### src/rtl/modrm_sib_encoder.sv
// Rebuilds 386 addressing bytes (ModR/M, optional SIB, little-endian displacement)
// from field-level info and streams them one byte per valid/ready handshake.
module modrm_sib_encoder #(
   parameter int LEN_W = 3
) (
   input  logic             clock,
   input  logic             reset,
   input  logic             req_valid,
   output logic             req_ready,
   input  logic             req_addr32,
   input  logic [1:0]       req_mod,
   input  logic [2:0]       req_reg,
   input  logic [2:0]       req_rm,
   input  logic [1:0]       req_ss,
   input  logic [2:0]       req_index,
   input  logic [2:0]       req_base,
   input  logic [31:0]      req_disp,
   output logic             byte_valid,
   input  logic             byte_ready,
   output logic [7:0]       byte_data,
   output logic             byte_last,
   output logic [LEN_W-1:0] enc_len
);

   typedef enum logic [1:0] {IDLE, MODRM, SIB, DISP} state_t;

   state_t      state;
   logic [1:0]  ss_q;
   logic [2:0]  index_q;
   logic [2:0]  base_q;
   logic [31:0] disp_q;
   logic        sib_en_q;
   logic [2:0]  disp_len_q;
   logic [1:0]  k;

   logic        sib_en_c;
   logic [2:0]  disp_len_c;
   logic        accept;
   logic        take;

   function automatic logic [7:0] disp_byte(input logic [31:0] d, input logic [1:0] idx);
      case (idx)
         2'd0:    disp_byte = d[7:0];
         2'd1:    disp_byte = d[15:8];
         2'd2:    disp_byte = d[23:16];
         default: disp_byte = d[31:24];
      endcase
   endfunction

   assign req_ready = (state == IDLE);
   assign accept    = req_valid & req_ready;
   assign take      = byte_valid & byte_ready;

   // In 16-bit mode rm==100 is [SI], so only 32-bit forms carry a SIB byte.
   always_comb begin
      sib_en_c   = req_addr32 && (req_mod != 2'b11) && (req_rm == 3'b100);
      disp_len_c = 3'd0;
      if (req_mod == 2'b01)
         disp_len_c = 3'd1;
      else if (req_mod == 2'b10)
         disp_len_c = req_addr32 ? 3'd4 : 3'd2;
      else if (req_mod == 2'b00) begin
         if (!req_addr32 && req_rm == 3'b110)
            disp_len_c = 3'd2;
         if (req_addr32 && (req_rm == 3'b101 || (sib_en_c && req_base == 3'b101)))
            disp_len_c = 3'd4;
      end
   end

   always_ff @(posedge clock) begin
      if (reset) begin
         state      <= IDLE;
         byte_valid <= 1'b0;
         byte_data  <= 8'h00;
         byte_last  <= 1'b0;
         enc_len    <= '0;
         k          <= 2'd0;
      end else begin
         case (state)
            IDLE: begin
               if (accept) begin
                  ss_q       <= req_ss;
                  index_q    <= req_index;
                  base_q     <= req_base;
                  disp_q     <= req_disp;
                  sib_en_q   <= sib_en_c;
                  disp_len_q <= disp_len_c;
                  enc_len    <= LEN_W'(4'd1 + 4'(sib_en_c) + 4'(disp_len_c));
                  byte_valid <= 1'b1;
                  byte_data  <= {req_mod, req_reg, req_rm};
                  byte_last  <= !sib_en_c && (disp_len_c == 3'd0);
                  state      <= MODRM;
               end
            end
            MODRM, SIB: begin
               if (take) begin
                  if (state == MODRM && sib_en_q) begin
                     byte_data <= {ss_q, index_q, base_q};
                     byte_last <= (disp_len_q == 3'd0);
                     state     <= SIB;
                  end else if (disp_len_q != 3'd0) begin
                     k         <= 2'd0;
                     byte_data <= disp_byte(disp_q, 2'd0);
                     byte_last <= (disp_len_q == 3'd1);
                     state     <= DISP;
                  end else begin
                     byte_valid <= 1'b0;
                     byte_last  <= 1'b0;
                     state      <= IDLE;
                  end
               end
            end
            DISP: begin
               if (take) begin
                  if ({1'b0, k} == disp_len_q - 3'd1) begin
                     byte_valid <= 1'b0;
                     byte_last  <= 1'b0;
                     state      <= IDLE;
                  end else begin
                     k         <= k + 2'd1;
                     byte_data <= disp_byte(disp_q, k + 2'd1);
                     byte_last <= ({1'b0, k} + 3'd2 == disp_len_q);
                  end
               end
            end
            default: state <= IDLE;
         endcase
      end
   end

endmodule
### config.mk
export PLATFORM = asap7
export DESIGN_NAME = modrm_sib_encoder
export DESIGN_NICKNAME = d
export VERILOG_FILES = /design/src/rtl/modrm_sib_encoder.sv
export SDC_FILE = /design/constraint.sdc
export NUM_CORES = 1
export LEC_CHECK = 0
export ABC_AREA = 1
export BUFFER_PORTS_ARGS = -buffer_cell BUFx2_ASAP7_75t_R
export CAP_MARGIN = 20
export CORE_ASPECT_RATIO = 1.2
export CORE_UTILIZATION = 23
export CORNER = TC
export CTS_CLUSTER_DIAMETER = 20
export DETAILED_ROUTE_END_ITERATION = 12
export PLACE_DENSITY = 0.42
export SYNTH_ARGS = -nofsm -noshare
export SYNTH_HDL_FRONTEND = slang
export SYNTH_SLANG_ARGS = --single-unit
### constraint.sdc
# times in ps, capacitances in fF
create_clock -name clock -period 330 [get_ports clock]
set_input_delay 49.5 -clock clock [delete_from_list [all_inputs] [get_ports clock]]
set_output_delay 49.5 -clock clock [all_outputs]
set_load 1 [all_outputs]
* After elaboration in Yosys (flattened, before gate mapping) *
Index checks and enable logic that the tools add are counted.

word-level totals
  output and inout bits = 14
  logic and storage cells = 110
  bits in registers = 61
  input port bits = 53

operators by class
  bitwise gates (word level) = 3
  add/sub/neg operators = 5
  reductions and logical operators = 25
  eq/ne operators = 24
  multiplexer cells = 41

operator list
  operator                                              number
  two-way mux 8 bit                                     6
  case mux 8 bit (3 select lines)                       2
  two-way mux 2 bit                                     12
  inequality test 2 bit (second input constant)         8
  two-way mux 3 bit                                     5
  equality test 3 bit (second input constant)           4
  two-way mux 1 bit                                     12
  AND reduction 6 bit                                   2
  equality test 2 bit (second input constant)           4
  logical AND 1 bit                                     7
  equality test 2 x 1 -> 1 bit (second input constant)  3
  logical NOT 2 bit                                     3
  logical NOT 3 bit                                     2
  case mux 1 bit (3 select lines)                       2
  case mux 2 bit (3 select lines)                       1
  AND reduction 3 bit                                   2
  AND reduction 5 bit                                   1
  case mux 2 bit (2 select lines)                       1
  AND reduction 4 bit                                   1
  adder 2 x 2 -> 3 bit (second input constant)          1
  adder 2 x 3 -> 3 bit                                  1
  equality test 2 x 3 -> 1 bit                          1
  equality test 3 x 1 -> 1 bit (second input constant)  1
  equality test 3 bit                                   1
  other kinds (13)                                      15

* Logic depth before layout (Yosys ltp) *
Gate-level depths: netlist (run 1).

  depth in word-level cells = 14
  mapped depth = 10

* Worst setup path before layout (run 1) *
OpenSTA, ideal clock, no wires.

  path type = register to register
  from = register state[0]
  to = register byte_data[0]
  required time = 309.9 ps
  arrival = 276.9 ps
  stages on the path, launching flop included = 9
  slack = 33.0 ps
  cells stage by stage = DFFHQNx1 BUFx3 XOR2x2 NAND2x1 OAI21x1 AOI21x1 INVx2 NOR2x2 NOR2x2

between the ends
  longest elaborated chain between the ends = 5

RTL lines
  item                             RTL line  source
  start, declared                  27        state_t state;
  start signal, assigned           72        state <= IDLE;
  start signal, assigned           92        state <= MODRM;
  start signal, assigned           100       state <= SIB;
  equality test 2 x 1 -> 1 bit     79, 97
  logical AND 1 bit                97        if (state == MODRM && sib_en_q) begin
  two-way mux 8 bit                97
  two-way mux 8 bit                96        if (take) begin
  case mux 8 bit (3 select lines)  79        case (state)
  end signal, assigned             90        byte_data <= {req_mod, req_reg, req_rm};
  end signal, assigned             98        byte_data <= {ss_q, index_q, base_q};
  end signal, assigned             103       byte_data <= disp_byte(disp_q, 2'd0);
  end, declared                    20        output logic [7:0] byte_data,

Parallel ways exist; a longest one is shown, timed or not. The select of a mux whose other input is x is not followed.
A chain may end at the register's enable or synchronous reset.

* Final worst setup path (run 1) *
  from = register state[1]
  to = register byte_data[0]

The elaborated chain is that of the path after synthesis.

==> impl_metrics.tcl, run 1 <==
set metrics [dict create \
    first_iter_violations 76 \
    io_buffers 66 \
    final_layout_size_suffix_gt1_frac 0.2786 \
    finalHoldViolCount 0 \
    power_density_mw_per_mm2 16900 \
    cp-start-kind "flip-flop" \
    ant_nets 0 \
    setup_tns_ps 0 \
    cts_num_sinks 61 \
    path_class "reg -> reg" \
    finalCriticalPeriod_ps 285.3 \
    cp_data_arrival_time_ps 335 \
    pin_count 67 \
    dieWidth_um 15.14 \
    core-area_um2 204.6 \
    drc 0 \
    min_path_type "in -> reg" \
    maxCapViolations 0 \
    worstPathRequired_ps 380 \
    synth-seq-cells 61 \
    grt_pass1_wl_um 1682 \
    grt_max_degree 20 \
    finalNetCount 529 \
    place.gp.congestion 0.5303 \
    clockRootBuffer "BUFx4" \
    setup_viol 0 \
    design_area_um2 58.96 \
    max_slew_margin 0.6439 \
    num_antenna_cells 0 \
    maxSlewViolCount 0 \
    track_usage 0.05172 \
    syn_to_final_growth_pct 23.67 \
    insertion_delay_ps 63 \
    hold_depth 2 \
    dpl_cell_area_um2 55.62 \
    fin_crit_sh 0.8644 \
    rows 58 \
    synth.distinct_cells 24 \
    final_common_cell "BUFx2" \
    layoutNonFillerInstCount 597 \
    clk_pin_slew_ps 21 \
    dieArea_um2 269.1 \
    vias 3303 \
    reg2reg_depth 6 \
    gr-total-overflow 0 \
    cts_buffers 9 \
    start_util 0.2330 \
    tightest_slew_ps 114.0 \
    drt-total-wl_um 1095 \
    peakVddDrop_mv 3.127 \
    ys_seq_area_frac 0.3731 \
    dp_hpwl_um 892.9 \
    crit_path_end_kind "flip-flop" \
    fin_ws_ps 44.75 \
    clockBufferDepth 2 \
    yosysWarningCount 1 \
    run_status "finished, final reports clean" \
    fmax_ghz 3.506 \
    htreeDepth 3 \
    avgViaCountPerCell 5.533 \
    preCtsSetupSlack_ps 42.50 \
    fin_skew_ps 4.415 \
    dp.cells 564 \
    layout_common_cells "BUFx2, NOR2x1, DFFHQNx1" \
    grt_pass1_vias 3238 \
    synthCells 388 \
    die_h_um 17.77 \
    wl_per_cell_um 1.834 \
    netlist_area_um2 47.68 \
    synth_area_per_cell_um2 0.1229 \
    leakagePower_nw 46.60 \
    rsz0062_at_grt "no" \
    cts_tree "done" \
    dr.pass1.iters 3 \
    nFillCells 997 \
    synth_nets 441 \
    worstPathMaxFanout 9 \
]
## cells in the mapped netlist (all sizes together)
cell type | number | area share
NOR2 | 63 | 0.12
DFFHQN | 61 | 0.37
AO21 | 49 | 0.090
INV | 48 | 0.045
NAND2 | 40 | 0.075
OAI21 | 29 | 0.071
AOI21 | 28 | 0.069
BUF | 18 | 0.032
AND3 | 13 | 0.024
AO22 | 8 | 0.022
OAI22 | 8 | 0.024
OA21 | 6 | 0.013
AND2 | 5 | 0.010
XOR2 | 5 | 0.017
OR3 | 3 | 0.0055
NAND3 | 2 | 0.0067
NOR3 | 1 | 0.0034
OR2 | 1 | 0.0018
## what timing repair did
item | in CTS | in global routing
hold endpoints to repair | 0 | 17
hold buffers | 0 | 17
resized for setup | 0 | 0
setup buffers | 0 | 0
## critical path, cell delays in order, from the launching register on
cell and delay, ps:
DFFHQNx1 73, AND2x4 39, OAI21x1 38, OAI21x1 26, AOI21x1 54, OAI21x1 26, NOR2x2 13
## routing by layer
| layer | GRT usage | vias to the layer above | wire length, µm |
|---|---|---|---|
| M2 | 0.1071 | 1684 | 439 |
| M5 | 0.02344 | 0 | 49 |
| M6 | 0 | 0 | 0 |
| M3 | 0.1025 | 130 | 544 |
| M4 | 0.02052 | 49 | 61 |
| M7 | 0 | - | 0 |
| M1 | - | 1440 | - |
## worst paths after layout
kind                 from            to  slack, ps
min          req_disp[13]    disp_q[13]          6
min reg2reg  byte_data[4]  byte_data[4]         64
max              state[1]  byte_data[0]         45
max reg2reg      state[1]  byte_data[0]         45
## final cells by class
type                            count  area [µm²]  share of cell area
Multi-Input combinational cell    261       26.21              0.4446
Sequential cell                    61       17.79              0.3017
Inverter                           48       2.143             0.03635
Clock inverter                      1     0.07290            0.001236
Timing Repair Buffer               95       7.334              0.1244
Clock buffer                       15       2.027             0.03437
Tap cell                          116       3.383             0.05737
## flip-flops by register name, summed over array words and instances, names as in the netlist
name / flops
enc_len: 3
k: 2
sib_en_q: 1
disp_len_q: 3
state: 2
index_q: 3
ss_q: 2
byte_last: 1
base_q: 3
byte_valid: 1
byte_data: 8
disp_q: 32
## cells by family after synthesis
family | synth area share
flops | 0.3731
compound gates | 0.2887
simple gates | 0.2443
xor+xnor | 0.01682
buf+inv | 0.07706
## stage by stage
step	util	total power [mW]	hold WS [ps]
final	0.2881	0.9966	6.239
after global routing	0.2881	1.040	0.2264
after CTS	0.2821	1.006	1.811
after detailed placement	0.2718	0.8113	64.02
after global placement	0.2718	0.8124	64.78
after floorplan	-	0.7445	57.70
## power breakdown
part	internal [mW]	total, mW	switching (mW)
clock network	0.117	0.198	0.0813
registers	0.355	0.424	0.0689
logic	0.175	0.374	0.199
No activity file was read; power rests on OpenSTA's default activity.
==> run 2: changes to the inputs <==
CELL_PAD_IN_SITES_DETAIL_PLACEMENT = 1   (was unset)
CELL_PAD_IN_SITES_GLOBAL_PLACEMENT = 1   (was unset)
PLACE_DENSITY = 0.49   (was 0.42)
==> run 2 against run 1 <==
Effect of this change: combinational power barely moved; largest cell class unchanged; sequential cell count did not move; critical path depth grew 1; fmax increased by 0.98%; design area fell by 2.2%; sequential power about the same.
==> impl_metrics.tcl, run 2 (same netlist as run 1, synthesis figures left out) <==
set metrics [dict create \
    run_status "finished, final reports clean" \
    clockRootBuffer "BUFx4" \
    place.gp.congestion 0.5169 \
    leakagePower_nw 45.35 \
    max_slew_margin 0.6443 \
    dr.pass1.iters 2 \
    syn_to_final_growth_pct 21.01 \
    reg2reg_depth 7 \
    whs_endpoint "disp_q[20]" \
    cts_tree "done" \
    fin_util 0.2819 \
    cp-start-kind "flip-flop" \
    clockBufferDepth 2 \
    start_util 0.2330 \
    fmax_ghz 3.540 \
    cp_data_arrival_time_ps 333 \
    num_antenna_cells 0 \
    core-area_um2 204.6 \
    wl_m2_um 447 \
    cts_num_sinks 61 \
    regMostFlops "disp_q" \
    maxSlewViolCount 0 \
    layoutNonFillerInstCount 584 \
    setup_viol 0 \
    rows 58 \
    min_path_type "in -> reg" \
    finalNetCount 516 \
    wl_m3_um 574 \
    insertion_delay_ps 62 \
    power_density_mw_per_mm2 16790 \
    drt-total-wl_um 1114 \
    hp-start "req_disp[20]" \
    rr_endpoint "byte_data[0]" \
    vias 3260 \
    top_regs "disp_q x32, byte_data x8" \
    dpl_cell_area_um2 55.91 \
    grt_max_degree 17 \
    finalCriticalPeriod_ps 282.5 \
    hold_buffers 0 \
    worstPathRequired_ps 380 \
    avgViaCountPerCell 5.582 \
    dr_wl_m4_um 44 \
    grt_pass1_wl_um 1753 \
    final_common_cell "BUFx2" \
    largest_reg_flops 32 \
    fin_crit_sh 0.8560 \
    dieWidth_um 15.14 \
    gr-total-overflow 0 \
    worstPathMaxFanout 9 \
    peakVddDrop_mv 2.587 \
    cts_setup_buffers 0 \
    first_iter_violations 51 \
    hold_depth 2 \
    ant_nets 0 \
    crit_path_end_kind "flip-flop" \
    final_layout_size_suffix_gt1_frac 0.2585 \
    finalHoldViolCount 0 \
    pin_count 67 \
    grt_pass1_vias 3517 \
    fin_skew_ps 3.353 \
    setup_tns_ps 0 \
    io_buffers 66 \
    clk_pin_slew_ps 22 \
    design_area_um2 57.69 \
    cts_resized 0 \
    dp.cells 568 \
    track_usage 0.05278 \
    cts_buffers 9 \
    rsz0062_at_grt "no" \
    maxCapViolations 0 \
    nFillCells 1151 \
    dp_hpwl_um 931.2 \
    die_h_um 17.77 \
    dieArea_um2 269.1 \
    r2r_setup_slack_ps 48 \
    power_uw 968.8 \
    path_class "reg -> reg" \
    htreeDepth 3 \
    drc 0 \
    layout_common_cells "BUFx2, NOR2x1, DFFHQNx1" \
    r2r_start "state[0]" \
    tightest_slew_ps 113.8 \
    wl_per_cell_um 1.908 \
]
run 2: cell types whose count changed in the layout (fill, tap and decap cells not counted), sizes merged:
| cell | delta |
|---|---|
| BUF | -14 |
| INV | +1 |
run 2: how the worst max path moves through the flow:
| stage | startpoint | to | slack, ps | cells after the start |
|---|---|---|---|---|
| after global placement | state[0] | byte_data[0] | 49 | 7 |
| after floorplan | state[0] | byte_data[0] | 33 | 8 |
| after detailed placement | state[0] | byte_data[0] | 46 | 7 |
| final | state[0] | byte_data[0] | 48 | 7 |
| after global routing | state[0] | byte_data[0] | 35 | 7 |
| after CTS | state[0] | byte_data[0] | 47 | 7 |
run 2: per-layer routing:
metal,vias up,GRT usage,part of all wire
M1,1414,-,-
M2,1704,0.1064,0.40
M3,92,0.1114,0.52
M4,50,0.01639,0.039
M5,0,0.02269,0.043
M6,0,0,0
M7,-,0,0
run 2: final cells by class:
type	instances	area, µm²	area share
Multi-Input combinational cell	261	26.21	0.4544
Sequential cell	61	17.79	0.3083
Timing Repair Buffer	82	6.386	0.1107
Tap cell	116	3.383	0.05863
Inverter	48	2.143	0.03715
Clock buffer	14	1.633	0.02830
Clock inverter	2	0.1458	0.002527
run 2: power by group:
| part | internal [mW] | switching [mW] | leakage (nW) | total, mW |
|---|---|---|---|---|
| Combinational | 0.174 | 0.199 | 29.3 | 0.373 |
| Sequential | 0.355 | 0.0691 | 13.9 | 0.424 |
| Clock | 0.0903 | 0.0812 | 2.18 | 0.172 |
run 2: metrics by stage:
stage | hold WS (ps) | setup WS, ps
final | 5.834 | 47.52
after global routing | 0.3389 | 35.46
after CTS | 3.292 | 47.22
after detailed placement | 64.30 | 45.83
after global placement | 64.26 | 48.89
after floorplan | 57.70 | 33.04
run 2: worst max-delay path, cell delays in order, from the launching register on:
cell	delay [ps]
DFFHQNx1	70
XOR2x2	49
INVx1	46
AOI21x1	30
OAI21x1	19
NAND3x1	26
NOR2x2	17
NOR2x2	10
